===== src/rtl/ex_stage_pipe.sv =====
// Handshaked execute stage: ALU, compare/branch, NZCV register and a registered output slot.
// Optional iterative shift-add multiplier for op 14 is built when EX_MUL_EN is defined.
module ex_stage_pipe #(
    parameter int unsigned DW = 32,
    parameter int unsigned RW = 6
) (
    input  logic          clk,
    input  logic          rst,
    input  logic          in_valid,
    output logic          in_ready,
    input  logic [3:0]    op,
    input  logic          src_sel,
    input  logic          imm_sel,
    input  logic          set_cond,
    input  logic [DW-1:0] data_a,
    input  logic [DW-1:0] data_b,
    input  logic [DW-1:0] alu_imm,
    input  logic [DW-1:0] ls_imm,
    input  logic [DW-1:0] br_imm,
    input  logic [DW-1:0] pc,
    input  logic [RW-1:0] rd,
    output logic          out_valid,
    input  logic          out_ready,
    output logic [DW-1:0] alu_result,
    output logic [DW-1:0] new_pc,
    output logic [DW-1:0] imm_out,
    output logic [RW-1:0] rd_out,
    output logic          branch_taken,
    output logic [3:0]    cond_out,
    output logic          busy
);
    localparam int unsigned SW = $clog2(DW);

    localparam logic [3:0] OP_ADD   = 4'd0;
    localparam logic [3:0] OP_SUB   = 4'd1;
    localparam logic [3:0] OP_AND   = 4'd2;
    localparam logic [3:0] OP_OR    = 4'd3;
    localparam logic [3:0] OP_XOR   = 4'd4;
    localparam logic [3:0] OP_SLL   = 4'd5;
    localparam logic [3:0] OP_SRL   = 4'd6;
    localparam logic [3:0] OP_SRA   = 4'd7;
    localparam logic [3:0] OP_SLT   = 4'd8;
    localparam logic [3:0] OP_SLTU  = 4'd9;
    localparam logic [3:0] OP_BEQ   = 4'd10;
    localparam logic [3:0] OP_BNE   = 4'd11;
    localparam logic [3:0] OP_BLT   = 4'd12;
    localparam logic [3:0] OP_BGE   = 4'd13;
    localparam logic [3:0] OP_MUL   = 4'd14;
    localparam logic [3:0] OP_PASSB = 4'd15;

    logic          accept;
    logic [DW-1:0] b_op;
    logic [SW-1:0] shamt;

    assign in_ready = ~busy & (~out_valid | out_ready);
    assign accept   = in_valid & in_ready;
    assign b_op     = src_sel ? (imm_sel ? ls_imm : alu_imm) : data_b;
    assign shamt    = b_op[SW-1:0];

    // Single-cycle ALU, branch compare and flag generation
    logic [DW:0]   add_full;
    logic [DW:0]   sub_full;
    logic [DW-1:0] alu_c;
    logic          br_c;
    logic          carry_c;
    logic          ovf_c;
    logic          slt_c;
    logic          sltu_c;

    always_comb begin
        add_full = {1'b0, data_a} + {1'b0, b_op};
        sub_full = {1'b0, data_a} - {1'b0, b_op};
        slt_c    = $signed(data_a) < $signed(b_op);
        sltu_c   = data_a < b_op;
        alu_c    = '0;
        br_c     = 1'b0;
        carry_c  = 1'b0;
        ovf_c    = 1'b0;
        case (op)
            OP_ADD: begin
                alu_c   = add_full[DW-1:0];
                carry_c = add_full[DW];
                ovf_c   = (data_a[DW-1] == b_op[DW-1]) && (add_full[DW-1] != data_a[DW-1]);
            end
            OP_SUB: begin
                alu_c   = sub_full[DW-1:0];
                carry_c = ~sub_full[DW];
                ovf_c   = (data_a[DW-1] != b_op[DW-1]) && (sub_full[DW-1] != data_a[DW-1]);
            end
            OP_AND:   alu_c = data_a & b_op;
            OP_OR:    alu_c = data_a | b_op;
            OP_XOR:   alu_c = data_a ^ b_op;
            OP_SLL:   alu_c = data_a << shamt;
            OP_SRL:   alu_c = data_a >> shamt;
            OP_SRA:   alu_c = $unsigned($signed(data_a) >>> shamt);
            OP_SLT:   alu_c = {{(DW-1){1'b0}}, slt_c};
            OP_SLTU:  alu_c = {{(DW-1){1'b0}}, sltu_c};
            OP_BEQ:   br_c  = (data_a == b_op);
            OP_BNE:   br_c  = (data_a != b_op);
            OP_BLT:   br_c  = slt_c;
            OP_BGE:   br_c  = ~slt_c;
            OP_PASSB: alu_c = b_op;
            default:  alu_c = '0;
        endcase
    end

    logic          mul_done;
    logic [DW-1:0] mul_res;
    logic [DW-1:0] mul_npc;
    logic [DW-1:0] mul_imm;
    logic [RW-1:0] mul_rd;
    logic          mul_set;

`ifdef EX_MUL_EN
    localparam bit MUL_EN = 1'b1;

    typedef enum logic {S_IDLE, S_MUL} state_t;
    state_t        state;
    state_t        state_nx;
    logic          mul_start;
    logic [SW-1:0] count;
    logic [DW-1:0] mcand;
    logic [DW-1:0] mplier;
    logic [DW-1:0] acc;

    assign busy    = (state == S_MUL);
    assign mul_res = acc + (mplier[0] ? mcand : '0);

    always_ff @(posedge clk or posedge rst) begin
        if (rst) state <= S_IDLE;
        else     state <= state_nx;
    end

    always_comb begin
        state_nx = state;
        case (state)
            S_IDLE:  if (accept && op == OP_MUL) state_nx = S_MUL;
            S_MUL:   if (count == SW'(DW - 1))   state_nx = S_IDLE;
            default: state_nx = S_IDLE;
        endcase
    end

    always_comb begin
        mul_start = 1'b0;
        mul_done  = 1'b0;
        case (state)
            S_IDLE:  mul_start = accept && (op == OP_MUL);
            S_MUL:   mul_done  = (count == SW'(DW - 1));
            default: ;
        endcase
    end

    // Shift-add datapath: one multiplier bit consumed per busy cycle
    always_ff @(posedge clk or posedge rst) begin
        if (rst) begin
            count   <= '0;
            mcand   <= '0;
            mplier  <= '0;
            acc     <= '0;
            mul_npc <= '0;
            mul_imm <= '0;
            mul_rd  <= '0;
            mul_set <= 1'b0;
        end else if (mul_start) begin
            count   <= '0;
            mcand   <= data_a;
            mplier  <= b_op;
            acc     <= '0;
            mul_npc <= pc + br_imm;
            mul_imm <= br_imm;
            mul_rd  <= rd;
            mul_set <= set_cond;
        end else if (busy) begin
            count  <= count + SW'(1);
            acc    <= mul_res;
            mcand  <= mcand << 1;
            mplier <= mplier >> 1;
        end
    end
`else
    localparam bit MUL_EN = 1'b0;

    assign busy     = 1'b0;
    assign mul_done = 1'b0;
    assign mul_res  = '0;
    assign mul_npc  = '0;
    assign mul_imm  = '0;
    assign mul_rd   = '0;
    assign mul_set  = 1'b0;
`endif

    logic alu_load;
    logic flag_ok;

    assign alu_load = accept & ~(MUL_EN & (op == OP_MUL));
    assign flag_ok  = set_cond & (op != OP_MUL);

    // Output slot and NZCV register; a load wins over a same-edge drain
    always_ff @(posedge clk or posedge rst) begin
        if (rst) begin
            out_valid    <= 1'b0;
            alu_result   <= '0;
            new_pc       <= '0;
            imm_out      <= '0;
            rd_out       <= '0;
            branch_taken <= 1'b0;
            cond_out     <= 4'b0000;
        end else if (mul_done) begin
            out_valid    <= 1'b1;
            alu_result   <= mul_res;
            new_pc       <= mul_npc;
            imm_out      <= mul_imm;
            rd_out       <= mul_rd;
            branch_taken <= 1'b0;
            if (mul_set) cond_out <= {mul_res[DW-1], mul_res == '0, 2'b00};
        end else if (alu_load) begin
            out_valid    <= 1'b1;
            alu_result   <= alu_c;
            new_pc       <= pc + br_imm;
            imm_out      <= br_imm;
            rd_out       <= rd;
            branch_taken <= br_c;
            if (flag_ok) cond_out <= {alu_c[DW-1], alu_c == '0, carry_c, ovf_c};
        end else if (out_ready) begin
            out_valid    <= 1'b0;
        end
    end
endmodule


===== config.mk =====
export PLATFORM = ihp-sg13g2
export DESIGN_NAME = ex_stage_pipe
export DESIGN_NICKNAME = d
export VERILOG_FILES = /design/src/rtl/ex_stage_pipe.sv
export SDC_FILE = /design/constraint.sdc
export NUM_CORES = 1
export LEC_CHECK = 0
export BUFFER_PORTS_ARGS = -buffer_cell sg13g2_buf_2
export CAP_MARGIN = 20
export CORE_UTILIZATION = 60
export DETAILED_ROUTE_END_ITERATION = 10
export GPL_ROUTABILITY_DRIVEN = 0
export GPL_TIMING_DRIVEN = 1
export PLACE_DENSITY = 0.93
export SKIP_CTS_REPAIR_TIMING = 1
export SLEW_MARGIN = 20
export SYNTH_ARGS = -nofsm -noshare
export SYNTH_HDL_FRONTEND = slang
export SYNTH_SLANG_ARGS = --single-unit

===== constraint.sdc =====
create_clock -name clk -period 8.8 [get_ports clk]
set_clock_uncertainty 0.2 [all_clocks]
set_input_delay 0.44 -clock clk [delete_from_list [all_inputs] [get_ports clk]]
set_output_delay 0.44 -clock clk [all_outputs]
set_load 0.05 [all_outputs]

Word-level counts from Yosys, hierarchy flattened
Cells that the tools add are included.
{"block": "totals", "word_cells": 59, "out_inout_bits": 110, "input_bits": 209, "register_bits": 108}
{"block": "classes", "n_bitwise": 9, "n_eq_ne": 21, "n_addsub": 3, "n_lt_le_gt_ge": 2, "n_mux": 8, "n_reduce_logical": 6, "shift": 3}
{"op": "32-bit case mux with 11 select lines", "n": 1}
{"op": "32-bit less-than comparator", "n": 2}
{"op": "32-bit two-way mux", "n": 2}
{"op": "32-bit by 32-bit adder with 33-bit output", "n": 1}
{"op": "32-bit by 32-bit subtractor with 33-bit output", "n": 1}
{"op": "32-bit adder", "n": 1}
{"op": "32-bit AND", "n": 1}
{"op": "32-bit equality test", "n": 1}
{"op": "32-bit logical NOT", "n": 1}
{"op": "32-bit != test", "n": 1}
{"op": "32-bit OR", "n": 1}
{"op": "32-bit by 5-bit << shifter with 32-bit output", "n": 1}
{"op": "32-bit by 5-bit right shift with 32-bit output", "n": 1}
{"op": "32-bit by 5-bit >>> shifter with 32-bit output", "n": 1}
{"op": "32-bit bitwise XOR", "n": 1}
{"op": "4-bit equality test (second input constant)", "n": 7}
{"op": "4-bit by 3-bit equality test with 1-bit output (second input constant)", "n": 4}
{"op": "4-bit by 2-bit equality test with 1-bit output (second input constant)", "n": 2}
{"op": "4-bit by 1-bit equality test with 1-bit output (second input constant)", "n": 1}
{"op": "4-bit logical NOT", "n": 1}
{"op": "4-bit != test (second input constant)", "n": 1}
{"op": "1-bit case mux with 2 select lines", "n": 2}
{"op": "1-bit case mux with 4 select lines", "n": 1}
{"op": "1-bit != test", "n": 3}
{"op": "8 further kinds", "n": 13}

Logic depth before layout (Yosys ltp)
Gate-level depths: netlist of run 1.
{"block": "logic_depth", "ltp_word": 6, "mapped_depth": 24, "mapped_depth_nobuf": 16}

Worst setup path after synthesis of run 1
No wires, ideal clock.
{"block": "synth_path", "path_type": "input to register", "startpoint": "input port imm_sel", "endpoint": "register cond_out[2]", "t_arrival_ns": 2.976, "path_slack_ns": 5.495, "required_time_ns": 8.471, "n_path_buf": 7, "path_stages": 23, "setup_ns": 0.129, "path_cell_list": "buf_16 mux2_2 mux2_2 buf_8 buf_16 nand3_1 buf_4 nand4_1 buf_4 nand4_1 nand4_1 buf_4 and4_2 or4_1 buf_4 nand4_1 a221oi_1 o21ai_1 mux2_1 nand4_1 nor4_2 nand4_1 o21ai_1"}
{"block": "synth_between", "elab_chain_cells": 5, "elab_cells_between_ends": 14, "cone_classes": "add/sub (2); order compare (2); shift (3); mux (3); bitwise (3); reduce/logical (1)"}
{"element": "from (decl)", "line": "13", "text": "input logic imm_sel,"}
{"element": "32-bit two-way mux * (2 in a row)", "line": "57", "text": "assign b_op = src_sel ? (imm_sel ? ls_imm : alu_imm) : data_b;"}
{"element": "32-bit by 32-bit subtractor with 33-bit output, or another cell as far along", "line": "72", "text": "sub_full = {1'b0, data_a} - {1'b0, b_op};"}
{"element": "32-bit case mux with 11 select lines *", "line": "79", "text": "case (op)"}
{"element": "32-bit logical NOT *", "line": "223", "text": "if (flag_ok) cond_out <= {alu_c[DW-1], alu_c == '0, carry_c, ovf_c};"}
{"element": "to (signal assigned)", "line": "215", "text": "if (mul_set) cond_out <= {mul_res[DW-1], mul_res == '0, 2'b00};"}
{"element": "to (signal assigned)", "line": "223"}
{"element": "to (decl)", "line": "29", "text": "output logic [3:0] cond_out,"}
Every way passes the cells marked *; elsewhere a longest branch is shown, timed or not.
A chain may end at the register's enable or synchronous reset.

Final worst setup path of run 1
{"block": "layout_path", "startpoint": "input port src_sel", "endpoint": "register cond_out[2]"}
{"block": "layout_between", "elab_chain_cells": 4, "elab_cells_between_ends": 13, "cone_classes": "add/sub (2); order compare (2); shift (3); mux (2); bitwise (3); reduce/logical (1)"}
{"element": "from (decl)", "line": "12", "text": "input logic src_sel,"}
{"element": "32-bit two-way mux *", "line": "57"}
{"element": "32-bit by 32-bit subtractor with 33-bit output, or another cell as far along", "line": "72"}
{"element": "32-bit case mux with 11 select lines *", "line": "79"}
{"element": "32-bit logical NOT *", "line": "223"}
Marked as above.

==> impl_summary.md, run 1 <==
Global route
The number of global-route vias before repair is between 15000 and 20000. For this run, the total global-route usage over all layers was measured as 0.173. The first global-routing pass estimated between 100 and 150 mm of wire. The pin count of the biggest net entering global routing is 17. The leftover overflow at the end of global routing is 0. The number of antenna violations at the first check in global routing is 0.

Critical path
Data on the critical path arrives at its endpoint at around 5000 ps. The worst reg-to-reg setup slack is 5670 ps. The top fanout value on the critical path is 8. The worst reg2reg path depth is 13. The kind of start point of the critical path is an input pin. The critical path class is input pin to register. The data required time of the critical path is 8760 ps. The capture instance of the worst register-to-register path is cond_out[2]. The worst setup path is captured at a register. The startpoint identified for the worst register-to-register timing path is out_valid.

Timing
The tightest hold path in the finished design has a slack of around 84 ps. In the finished design, the share of the clock period the worst path needs comes to 0.568. The max-slew headroom at the worst pin is 0.670. Setup repair after global routing left no endpoint under its margin.

The number of max-fanout violations in the final report is 1. Once routing completed, OpenROAD measured the worst setup slack at 3800 ps. The slew at the pin with the worst max-slew slack is 828 ps. The final setup TNS is 0 ps. The hold violation count in the final report is 0. The final count of negative-setup-slack endpoints is 0.

Derived from the worst setup path, the maximum achievable clock frequency is about 200 MHz. The final count of pins violating max slew is 0. For the finished layout, the period the worst path requires is 5000 ps.

Hold path
The worst hold path passes through 2 cells. The endpoint of the worst hold path is new_pc[20]. The startpoint of the worst hold path is new_pc[20]. The class of the tightest hold or removal check is register to register.

Synth
When the netlist entered floorplanning its net count stood at 2586. The average cell area after synthesis is 12.7 sq um. The largest total area in the synthesized netlist belongs to dfrbpq_1.

The unique cell type count in the Yosys netlist is 40. For this run, the number of Yosys warnings is 1. The share of the Yosys chip area taken by registers is 0.175.

The mapped netlist covers 30200 sq um. Synthesis inferred 108 register bits. Synthesis produced a netlist whose cell count is 2377.

The share of synthesized area in the top cell type comes to 0.175. In the post-synthesis netlist, the biggest area contributors are dfrbpq_1 (18%), mux2_1 (13%), o21ai_1 (8.2%). The most used flip-flop cell after synthesis is dfrbpq_1.

Die
The floorplan has 58 rows. The number of tap instances is 0. The placeable core region is 49000 sq um.

The die is 259 um tall. The width of the chip is between 200 and 300 um. In this run the count of I/O pins placed on the die edge is 319. The die covers 67200 sq um.

For this configuration, the core starts out at a cell density of 0.616.

Status
The run finished, with violations left. The final reports fail on fanout limit.

Clock tree
In this run the number of H-tree levels came out at 4. The clock tree buffer depth is 2. For the worst-skew pair, the clock arrives at the later sink with an insertion delay of 300 ps. The root buffer cell chosen for the clock tree is buf_8. For this design, the sink count on the clock tree is 108. The post-CTS clock slew at the launch and capture registers of the worst setup and hold paths is 30 ps. TritonCTS built the clock tree. The CTS buffer count is 17.

Route
The sum of Metal3 wire segment lengths after detailed routing is 38.4 mm. In this run, the number of DRC markers left after iteration 0 of detailed routing was 2521. The total via count in the routed design is 20531. The routed wire length on Metal4 is 15.4 mm. The Metal2 layer wirelength in the final routing is around 37 mm. The post-detailed-route count of antenna-violating nets is 0. Dividing the detail-routed wire length by the instance count gives 35.6 um. The number of detailed-routing iterations run before antenna repair is 6.

The post-detailed-route DRC marker count is 0. The detail-routed via count per cell is just under 8. The final wirelength is between 90 and 100 mm.

Placement
The number of buffer cells added on primary ports is 317. The pre-CTS setup slack is roughly 3800 ps. The number of placed instances, taps included is 2594. The HPWL after detailed placement is 77.6 mm.

Power and ir drop
The total leakage power is 1260 nW. The worst supply voltage drop on vdd is 1960 uV. The cell area power density is 69.7 nW/um^2.

Layout
0 antenna diodes ended up in the layout. Of the cells placed in the final design, the portion with a size suffix greater than 1 is 0.137. After filler insertion, the fill cell instance count of the layout stands at 2450. The number of non-filler instances in the completed layout is 2615. The number of nets in the layout is 2822. The library cells used most frequently in the layout, excluding fill and tap cells, are buf_2 (317), o21ai_1 (273), nand2_1 (238), buf_1 (236), mux2_1 (213). The most common cell after layout, fill and taps aside is buf_2. From synthesis to final layout, the design area changed by 6.89%.

The end-of-flow core utilization is 0.658.

Flow run
The count of maximum capacitance violations is 0.
[cells by family (layout without fill, tap and decap cells)]
logic type | after synthesis | in the layout | synth area share
AO/OA/AOI/OAI | 614 | 614 | 0.205
AND/OR/NAND/NOR | 884 | 884 | 0.256
other | 1 | 1 | 0.000240
multiplexers | 264 | 264 | 0.191
buffers and inverters | 397 | 635 | 0.120
XOR/XNOR | 109 | 109 | 0.0524
flip-flops | 108 | 108 | 0.175
[worst max path at each step]
stage | start | to | slack (ps) | depth (start not counted)
6_report | src_sel | cond_out[2] | 3800 | 21
5_1_grt | src_sel | cond_out[2] | 3730 | 24
4_1_cts | src_sel | cond_out[2] | 4060 | 21
3_5_place_dp | src_sel | cond_out[2] | 3770 | 21
3_3_place_gp | imm_sel | cond_out[2] | 3980 | 20
2_1_floorplan | imm_sel | cond_out[2] | 5500 | 23
[through the flow]
| step | cell area (sq um) | total power, mW |
|---|---|---|
| floorplan | 30200 | 1.54 |
| global placement | 31500 | 1.76 |
| detailed placement | 31500 | 1.79 |
| CTS | 32300 | 2.22 |
| global route | 32300 | 2.32 |
| finish | 32300 | 2.25 |
[where the power goes]
part	internal, mW	switching, mW
sequential	0.781	0.0350
clock	0.274	0.154
combinational	0.364	0.639
total	1.42	0.828
[Yosys cell counts, drive strengths merged (45+ instances only)]
| library cell | count |
|---|---|
| nor3 | 62 |
| mux4 | 48 |
| mux2 | 216 |
| and2 | 51 |
| nand4 | 45 |
| a21o | 53 |
| or2 | 47 |
| inv | 61 |
| nor4 | 45 |
| nand3 | 92 |
| o21ai | 273 |
| xnor2 | 87 |
| buf | 336 |
| nor2 | 174 |
| a21oi | 164 |
| a22oi | 72 |
| a221oi | 52 |
| dfrbpq | 108 |
| nand2 | 238 |
[final cells by class]
class / count / area (sq um) / area share
Clock buffer: 17 / 749 / 0.0232
Multi-Input combinational cell: 1871 / 21300 / 0.659
Clock inverter: 4 / 21.8 / 0.000675
Timing Repair Buffer: 553 / 4590 / 0.142
Inverter: 61 / 336 / 0.0104
Sequential cell: 108 / 5290 / 0.164
Tie cell: 1 / 7.26 / 0.000225
[sequential cells by signal, summed over array words and instances, names as in the netlist]
signal / count
new_pc: 32
branch_taken: 1
alu_result: 32
out_valid: 1
imm_out: 32
cond_out: 4
rd_out: 6
[metal layers]
metal / share of wire / global-route usage
Metal4: 0.17 / 0.0493
Metal2: 0.40 / 0.403
Metal3: 0.41 / 0.256
Metal5: 0.019 / 0.00329
[worst max-delay path: stages]
cell and delay, ps:
buf_2 90, inv_2 60, buf_1 180, o21ai_1 510, buf_1 320, buf_1 310, buf_1 310, mux2_1 280
mux4_1 230, nand3b_1 140, nand4_1 90, and4_1 190, nand4_1 120, nor4_1 160, nand4_1 320, or4_1 240
nor4_1 210, nand4_1 300, nor4_2 140, nand4_1 190, o21ai_1 130
(Power assumes the default switching activity.)
==> inputs of run 2 (changes only) <==
- ABC_AREA: default -> 1
- CORE_UTILIZATION: 60 -> 53
- PLACE_DENSITY: 0.93 -> 0.89
- clock period: 8.8 -> 4.3 ns (I/O delays scaled with it)
==> run 2 against run 1 <==
Effect of this change: utilization down 3.3 points; final cell count increased by 8.1%; synthesized cell count is 2.4% higher; hold slack lost 60 ps; global-route usage decreased by 1.6 points; clock-buffer cell count stayed put; the run still ends with fanout limit unresolved.
==> impl_summary.md, run 2 <==
Die
The width of the chip is 254 um (was 259 um). The initial cell density of the core is 0.541 (was 0.616). The number of cell rows is 57 (was 58). The placeable core region is 47200 sq um (was 49000 sq um). The number of tap instances was 0 (unchanged). The vertical die dimension is 254 um (was 259 um). The number of top-level pins is 319 (unchanged). The total die area is 64800 sq um (was 67200 sq um).

Timing
The final critical delay including setup and external delays is approximately 3700 ps. The final count of negative-setup-slack endpoints is 0 (unchanged). The worst hold slack is 24.3 ps (was 83.9 ps).

The final setup TNS is 0 ps (unchanged). For this run, the top clock speed supported by timing is 270 MHz. The number of max-fanout violations in the final report is 1 (unchanged). RSZ-0062 raised after global routing: false (unchanged). Dividing the final minimum period by the clock period gives 0.860. The hold violation count in the final report is 0 (unchanged).

The slew at the pin with the worst max-slew slack is 447 ps (was 828 ps). The final count of pins violating max slew came to 0 (unchanged). The max-slew headroom at the worst pin was 0.822 (was 0.670).

Global route
The number of antenna violations at the first check in global routing is 0 (unchanged). The number of global-route vias before repair is 17029 (was 18391). The leftover overflow at the end of global routing is 0 (unchanged).

The pin count of the biggest net entering global routing is 17 (unchanged). The first-pass GRT wire length is 119 mm (was 137 mm). The global router's overall resource usage was 0.157 (was 0.173).

Power and ir drop
The total leakage power is 1270 nW (was 1260 nW). The total power came to 4.17 mW (was 2.25 mW). The cell area power density is 141 nW/um^2 (was 69.7 nW/um^2). The worst supply voltage drop on vdd came to 3700 uV (was 1960 uV).

Layout
The number of antenna repair diodes was 0 (unchanged). The ratio of cells with drive above 1 in the final layout is 0.164 (was 0.137). Regs by FF count: alu_result x32, imm_out x32, new_pc x32 (unchanged). The number of nets in the layout is 3033 (was 2822). Leading cell types in the layout, fill and taps excluded: nand2_1 (475), buf_2 (324), nor2_1 (308), a21oi_1 (284), inv_1 (271) (was buf_2 (317), o21ai_1 (273), nand2_1 (238), buf_1 (236), mux2_1 (213)). The most common cell after layout, fill and taps aside was nand2_1 (was buf_2). The end-of-flow core utilization came to 0.625 (was 0.658).

The number of fill cells in the layout is 2623 (was 2450). The layout-stage area growth over the synthesis result is 15.5% (was 6.89%).

Synth
The unique cell type count in the Yosys netlist is 39 (was 40). The synthesized netlist net count is 2642 (was 2586). The most numerous cell in the Yosys netlist is nand2_1 (was o21ai_1). The flip-flop and latch count after synthesis was 108 (unchanged). The flip-flop cell with the highest count after synthesis is dfrbpq_1 (unchanged). The average cell area after synthesis is 10.5 sq um (was 12.7 sq um). The number of warning messages in the yosys log is 1 (unchanged). The cell taking the most area after synthesis was dfrbpq_1 (unchanged).

The sequential fraction of the synthesis area is 0.207 (was 0.175). The number of standard cells after synthesis is 2433 (was 2377). Cell types occupying the most area after synthesis: dfrbpq_1 (21%), nand2_1 (14%), a21oi_1 (10%) (was dfrbpq_1 (18%), mux2_1 (13%), o21ai_1 (8.2%)).

The fraction of post-synthesis cell area in the top cell type by area is 0.207 (was 0.175). Ranking of synthesized cells by instance count: nand2_1 (475), nor2_1 (308), a21oi_1 (284) (was o21ai_1 (273), nand2_1 (238), mux2_1 (213)). The summed instance area of the synthesized netlist was 25500 sq um (was 30200 sq um).

Clock tree
The clock tree buffer depth is 2 (unchanged). The post-CTS clock slew at the launch and capture registers of the worst setup and hold paths came to 30 ps (about the same). The latest clock arrival within the worst-skew pair was 290 ps (was 300 ps). The CTS tree was done (unchanged). The number of sinks on the clock net was 108 (unchanged). The number of H-tree levels is 4 (unchanged). The CTS buffer count is 17 (unchanged). The root buffer cell is buf_8 (unchanged).

Flow run
The count of maximum capacitance violations came to 0 (unchanged).

Critical path
The largest stage delay on the critical path came to 230 ps (was 510 ps). The critical path endpoint category is a register (unchanged). The critical path class was input pin to register (unchanged). The data required time of the critical path is 4280 ps (was 8760 ps). The cell repeated most along the worst path is nand3_1 (was nand4_1). The slowest cell on the critical path is buf_1 (was o21ai_1).

The data arrival time of the worst path is 3680 ps (was 4960 ps). The startpoint of the worst-slack reg-to-reg timing path is out_valid (unchanged). The start point of the critical path is imm_sel (was src_sel). The top fanout value on the critical path is 8 (unchanged). The kind of start point of the critical path is an input pin (unchanged). The worst reg-to-reg setup slack came to 1300 ps (was 5670 ps).

Placement
The number of buffer cells added on primary ports is 317 (unchanged). The HPWL after detailed placement was 68.8 mm (was 77.6 mm).

Status
Violations in the final reports: fanout limit (unchanged). Result of the run: finished with violations (unchanged).

Route
The detail-routed via count per cell was 6.72 (was 7.85). The total via count in the routed design was 19001 (was 20531). The number of detailed-routing iterations run before antenna repair was 5 (was 6). The starting DRC count in detailed routing is 2266 (was 2521).

The final wirelength is 82.7 mm (was 93.0 mm). The average wire per cell in the routed design is 29.3 um (was 35.6 um). The post-detailed-route count of antenna-violating nets came to 0 (unchanged). The post-detailed-route DRC marker count is 0 (unchanged).

Hold path
The class of the tightest hold or removal check is input pin to register (was register to register). The startpoint of the worst hold path is op[2] (was new_pc[20]).
## run 2: where the power goes
part | switching, mW | total (mW) | internal, mW
Sequential | 0.0661 | 1.63 | 1.56
Clock | 0.307 | 0.868 | 0.560
Combinational | 1.14 | 1.67 | 0.529
Total | 1.52 | 4.17 | 2.65
## run 2: kinds of logic after synthesis
kind of cell              Yosys count  synth area share
and+or+nand+nor                  1247             0.399
AOI/OAI and AO/OA                 553             0.208
buffers and inverters             434             0.127
DFF                               108             0.207
muxes                              47            0.0335
xor gates and xnor gates           43            0.0244
other                               1          0.000284
## run 2: worst paths after layout
path | end | cells after the start
worst max-delay path | cond_out[2] | 31
worst min-delay path | branch_taken | 5
worst max register to register | cond_out[2] | 23
worst min register to register | imm_out[24] | 2
max in group asynchronous | new_pc[28] | 6
min in group asynchronous | imm_out[7] | 2
## run 2: per-stage QoR
stage | cell area (sq um) | setup WS [ps] | instances
4_1_cts | 28800 | 702 | 2786
3_3_place_gp | 28100 | 490 | 2765
3_5_place_dp | 28100 | 409 | 2765
2_1_floorplan | 25500 | 1380 | 2433
5_1_grt | 29500 | 330 | 2826
6_report | 29500 | 602 | 2826
## run 2: area by class of cell
class	instances	area, sq um	share of cell area
inverter	276	1570	0.0532
sequential	108	5290	0.179
multi-input combinational	1890	17000	0.577
tie	1	7.26	0.000246
timing repair buffer	530	4850	0.164
clock inverter	4	21.8	0.000739
clock buffer	17	749	0.0254
## run 2: critical path: cells and delay by family
family          cells  cell delay (ps)
buf+inv             5              860
compound gates      4              430
simple gates       22             2170
## run 2: metal layers
layer / vias to the layer above / GRT usage / routed length, um
Metal1: 8769 / - / -
Metal2: 8532 / 0.381 / 35500
Metal3: 1588 / 0.235 / 34100
Metal4: 112 / 0.0242 / 11800
Metal5: - / 0.00538 / 1240
==> inputs of run 3 (changes only) <==
- CORE_UTILIZATION: 53 -> 54
- CTS_BUF_LIST: default -> sg13g2_buf_4 sg13g2_buf_8
- PLACE_DENSITY: 0.89 -> 0.91
==> run 3 against run 2 <==
Effect of this change: the run ends with hold timing, fanout limit unresolved; critical path type unchanged; fmax fell by 1.6%; setup slack got worse by 61 ps; cell area fell by 2.3%; wire length fell by 2.3%; largest power group unchanged; sequential share of layout area rose by 0.42 points; clock-buffer cell count did not move; sequential power barely moved; sequential cell count did not move.
==> impl_summary.md, run 3 (same netlist as run 2, synthesis figures left out) <==
Critical path
The critical path class is input pin to register (unchanged). The top fanout value on the critical path is 8 (unchanged). The worst reg2reg path depth came to 23 (unchanged). The kind of start point of the critical path is an input pin (unchanged). The slowest cell on the critical path was buf_1 (unchanged). The data required time of the critical path is 4220 ps (was 4280 ps). The number of logic stages on the critical path including buffering is 33 (was 31). The cell repeated most along the worst path is nand3_1 (unchanged). The gate family responsible for the most delay along the worst path is simple AND/OR/NAND/NOR gates (unchanged). The sum of buffers and inverters on the critical path is 7 (was 5). The largest stage delay on the critical path is 160 ps (was 230 ps). The critical path endpoint category is a register (unchanged).

The data arrival time of the worst path is 3680 ps (about the same).

Route
The total via count in the routed design is 18893 (was 19001). The number of detailed-routing iterations run before antenna repair is 5 (unchanged). The detail-routed via count per cell is 6.73 (was 6.72).

The top layer used by detailed routing is Metal5 (unchanged). The starting DRC count in detailed routing was 2238 (was 2266). The sum of Metal3 wire segment lengths after detailed routing is 32.6 mm (was 34.1 mm). The post-detailed-route count of antenna-violating nets is 0 (unchanged). The routed wire length on Metal4 came to 12.5 mm (was 11.8 mm). The Metal2 layer wirelength in the final routing was 34.3 mm (was 35.5 mm). The average wire per cell in the routed design is 28.8 um (was 29.3 um). The final wirelength was 80.8 mm (was 82.7 mm). The post-detailed-route DRC marker count is 0 (unchanged).

Die
The width of the chip is 252 um (was 254 um). The number of cell rows is 57 (unchanged). The vertical die dimension is 252 um (was 254 um). The placeable core region was 46700 sq um (was 47200 sq um).

The number of tap instances is 0 (unchanged). The total die area is 63700 sq um (was 64800 sq um). The number of top-level pins is 319 (unchanged).

The initial cell density of the core is 0.546 (was 0.541).

Layout
Leading cell types in the layout, fill and taps excluded: nand2_1 (475), buf_2 (321), nor2_1 (308), a21oi_1 (284), inv_1 (271) (was nand2_1 (475), buf_2 (324), nor2_1 (308), a21oi_1 (284), inv_1 (271)). The most common cell after layout, fill and taps aside is nand2_1 (unchanged). The number of antenna repair diodes came to 0 (unchanged). The layout-stage area growth over the synthesis result is 12.8% (was 15.5%).

The combined flip-flop and latch cell area is 5290 sq um (unchanged). The number of non-filler instances in the completed layout came to 2807 (was 2826). The number of nets in the layout is 3014 (was 3033). The multi-input logic area was 17000 sq um (unchanged). The ratio of cells with drive above 1 in the final layout came to 0.164 (about the same). The number of fill cells in the layout is 2650 (was 2623). Regs by FF count: alu_result x32, imm_out x32, new_pc x32 (unchanged).

Global route
The first-pass GRT wire length is 119 mm (about the same). The leftover overflow at the end of global routing came to 0 (unchanged). The pin count of the biggest net entering global routing came to 17 (unchanged). The number of antenna violations at the first check in global routing is 0 (unchanged).

The global router's overall resource usage is 0.158 (was 0.157). The number of global-route vias before repair is 17217 (was 17029).

Clock tree
The post-CTS clock slew at the launch and capture registers of the worst setup and hold paths was 40 ps (was 30 ps). The root buffer cell was buf_8 (unchanged). The number of sinks on the clock net was 108 (unchanged). The latest clock arrival within the worst-skew pair is 230 ps (was 290 ps). The CTS buffer count was 17 (unchanged). The clock tree buffer depth is 2 (unchanged). The number of H-tree levels is 4 (unchanged). The CTS tree is done (unchanged).

Hold path
The class of the tightest hold or removal check is input pin to register (unchanged). The number of stages on the worst hold path is 3 (was 5).

Timing
The final critical delay including setup and external delays was 3760 ps (was 3700 ps). The final count of negative-setup-slack endpoints is 0 (unchanged). The number of max-fanout violations in the final report came to 1 (unchanged). The slew at the pin with the worst max-slew slack is 523 ps (was 447 ps). RSZ-0062 raised after global routing: false (unchanged). The final worst-path cycle share is 0.874 (was 0.860).

The final count of pins violating max slew is 0 (unchanged). The worst hold slack is -0.251 ps (was 24.3 ps). The worst-case setup margin in the final layout is 541 ps (was 602 ps).

The highest achievable clock rate was 266 MHz (was 270 MHz). The hold violation count in the final report is 1 (was 0). The max-slew headroom at the worst pin is 0.791 (was 0.822). The final setup TNS is 0 ps (unchanged).

Status
Result of the run: finished with violations (unchanged). Violations in the final reports: hold timing, fanout limit (was fanout limit).

Placement
The pre-CTS setup slack came to 458 ps (was 409 ps). The HPWL after detailed placement is 69.0 mm (was 68.8 mm). The number of placed instances, taps included is 2765 (unchanged). The number of buffer cells added on primary ports is 317 (unchanged).

Power and ir drop
The cell area power density is 133 nW/um^2 (was 141 nW/um^2). The total leakage power is 1270 nW (about the same). The worst supply voltage drop on vdd is 5990 uV (was 3700 uV).

Flow run
The count of maximum capacitance violations was 0 (unchanged).
## run 3: cell count changes in the layout (fill, tap and decap cells not counted), sizes merged
cell and delta:
dlygate4sd3 -19
## run 3: tightest hold or removal path, stage by stage
cell     delay, ps
buf_2           60
inv_1           50
o21ai_1         60
## run 3: cell type report
cell class | count | share of cell area
tie cells | 1 | 0.000252
repair buffers | 511 | 0.157
flip-flops and latches | 108 | 0.184
multi-input cells | 1890 | 0.590
clock inverters | 4 | 0.000756
inverters | 276 | 0.0544
clock buffers | 17 | 0.0139
## run 3: power by group
part	internal, mW	switching, mW
combinational	0.518	1.13
sequential	1.56	0.0698
clock	0.291	0.249
## run 3: layer usage
metal / global-route usage / up-vias
Metal2: 0.377 / 8415
Metal5: 0.00419 / -
Metal3: 0.235 / 1620
Metal4: 0.0366 / 130
Metal1: - / 8728
## run 3: worst paths after layout
path | from | end | slack [ps]
max | imm_sel | cond_out[2] | 540
min | br_imm[17] | imm_out[17] | -0.3
max reg2reg | out_valid | cond_out[2] | 1360
min reg2reg | imm_out[24] | imm_out[24] | 90
max in group asynchronous | rst | new_pc[3] | 2750
min in group asynchronous | rst | imm_out[6] | 90
## run 3: metrics by stage
step	power, mW	hold WS (ps)	utilization	instance area (sq um)
4_1_cts	3.77	-43.8	0.609	28500
3_3_place_gp	3.18	77.6	0.600	28000
3_5_place_dp	3.23	81.4	0.600	28000
6_report	3.82	-0.251	0.616	28800
5_1_grt	3.98	0.904	0.616	28800
2_1_floorplan	2.75	138	-	25500
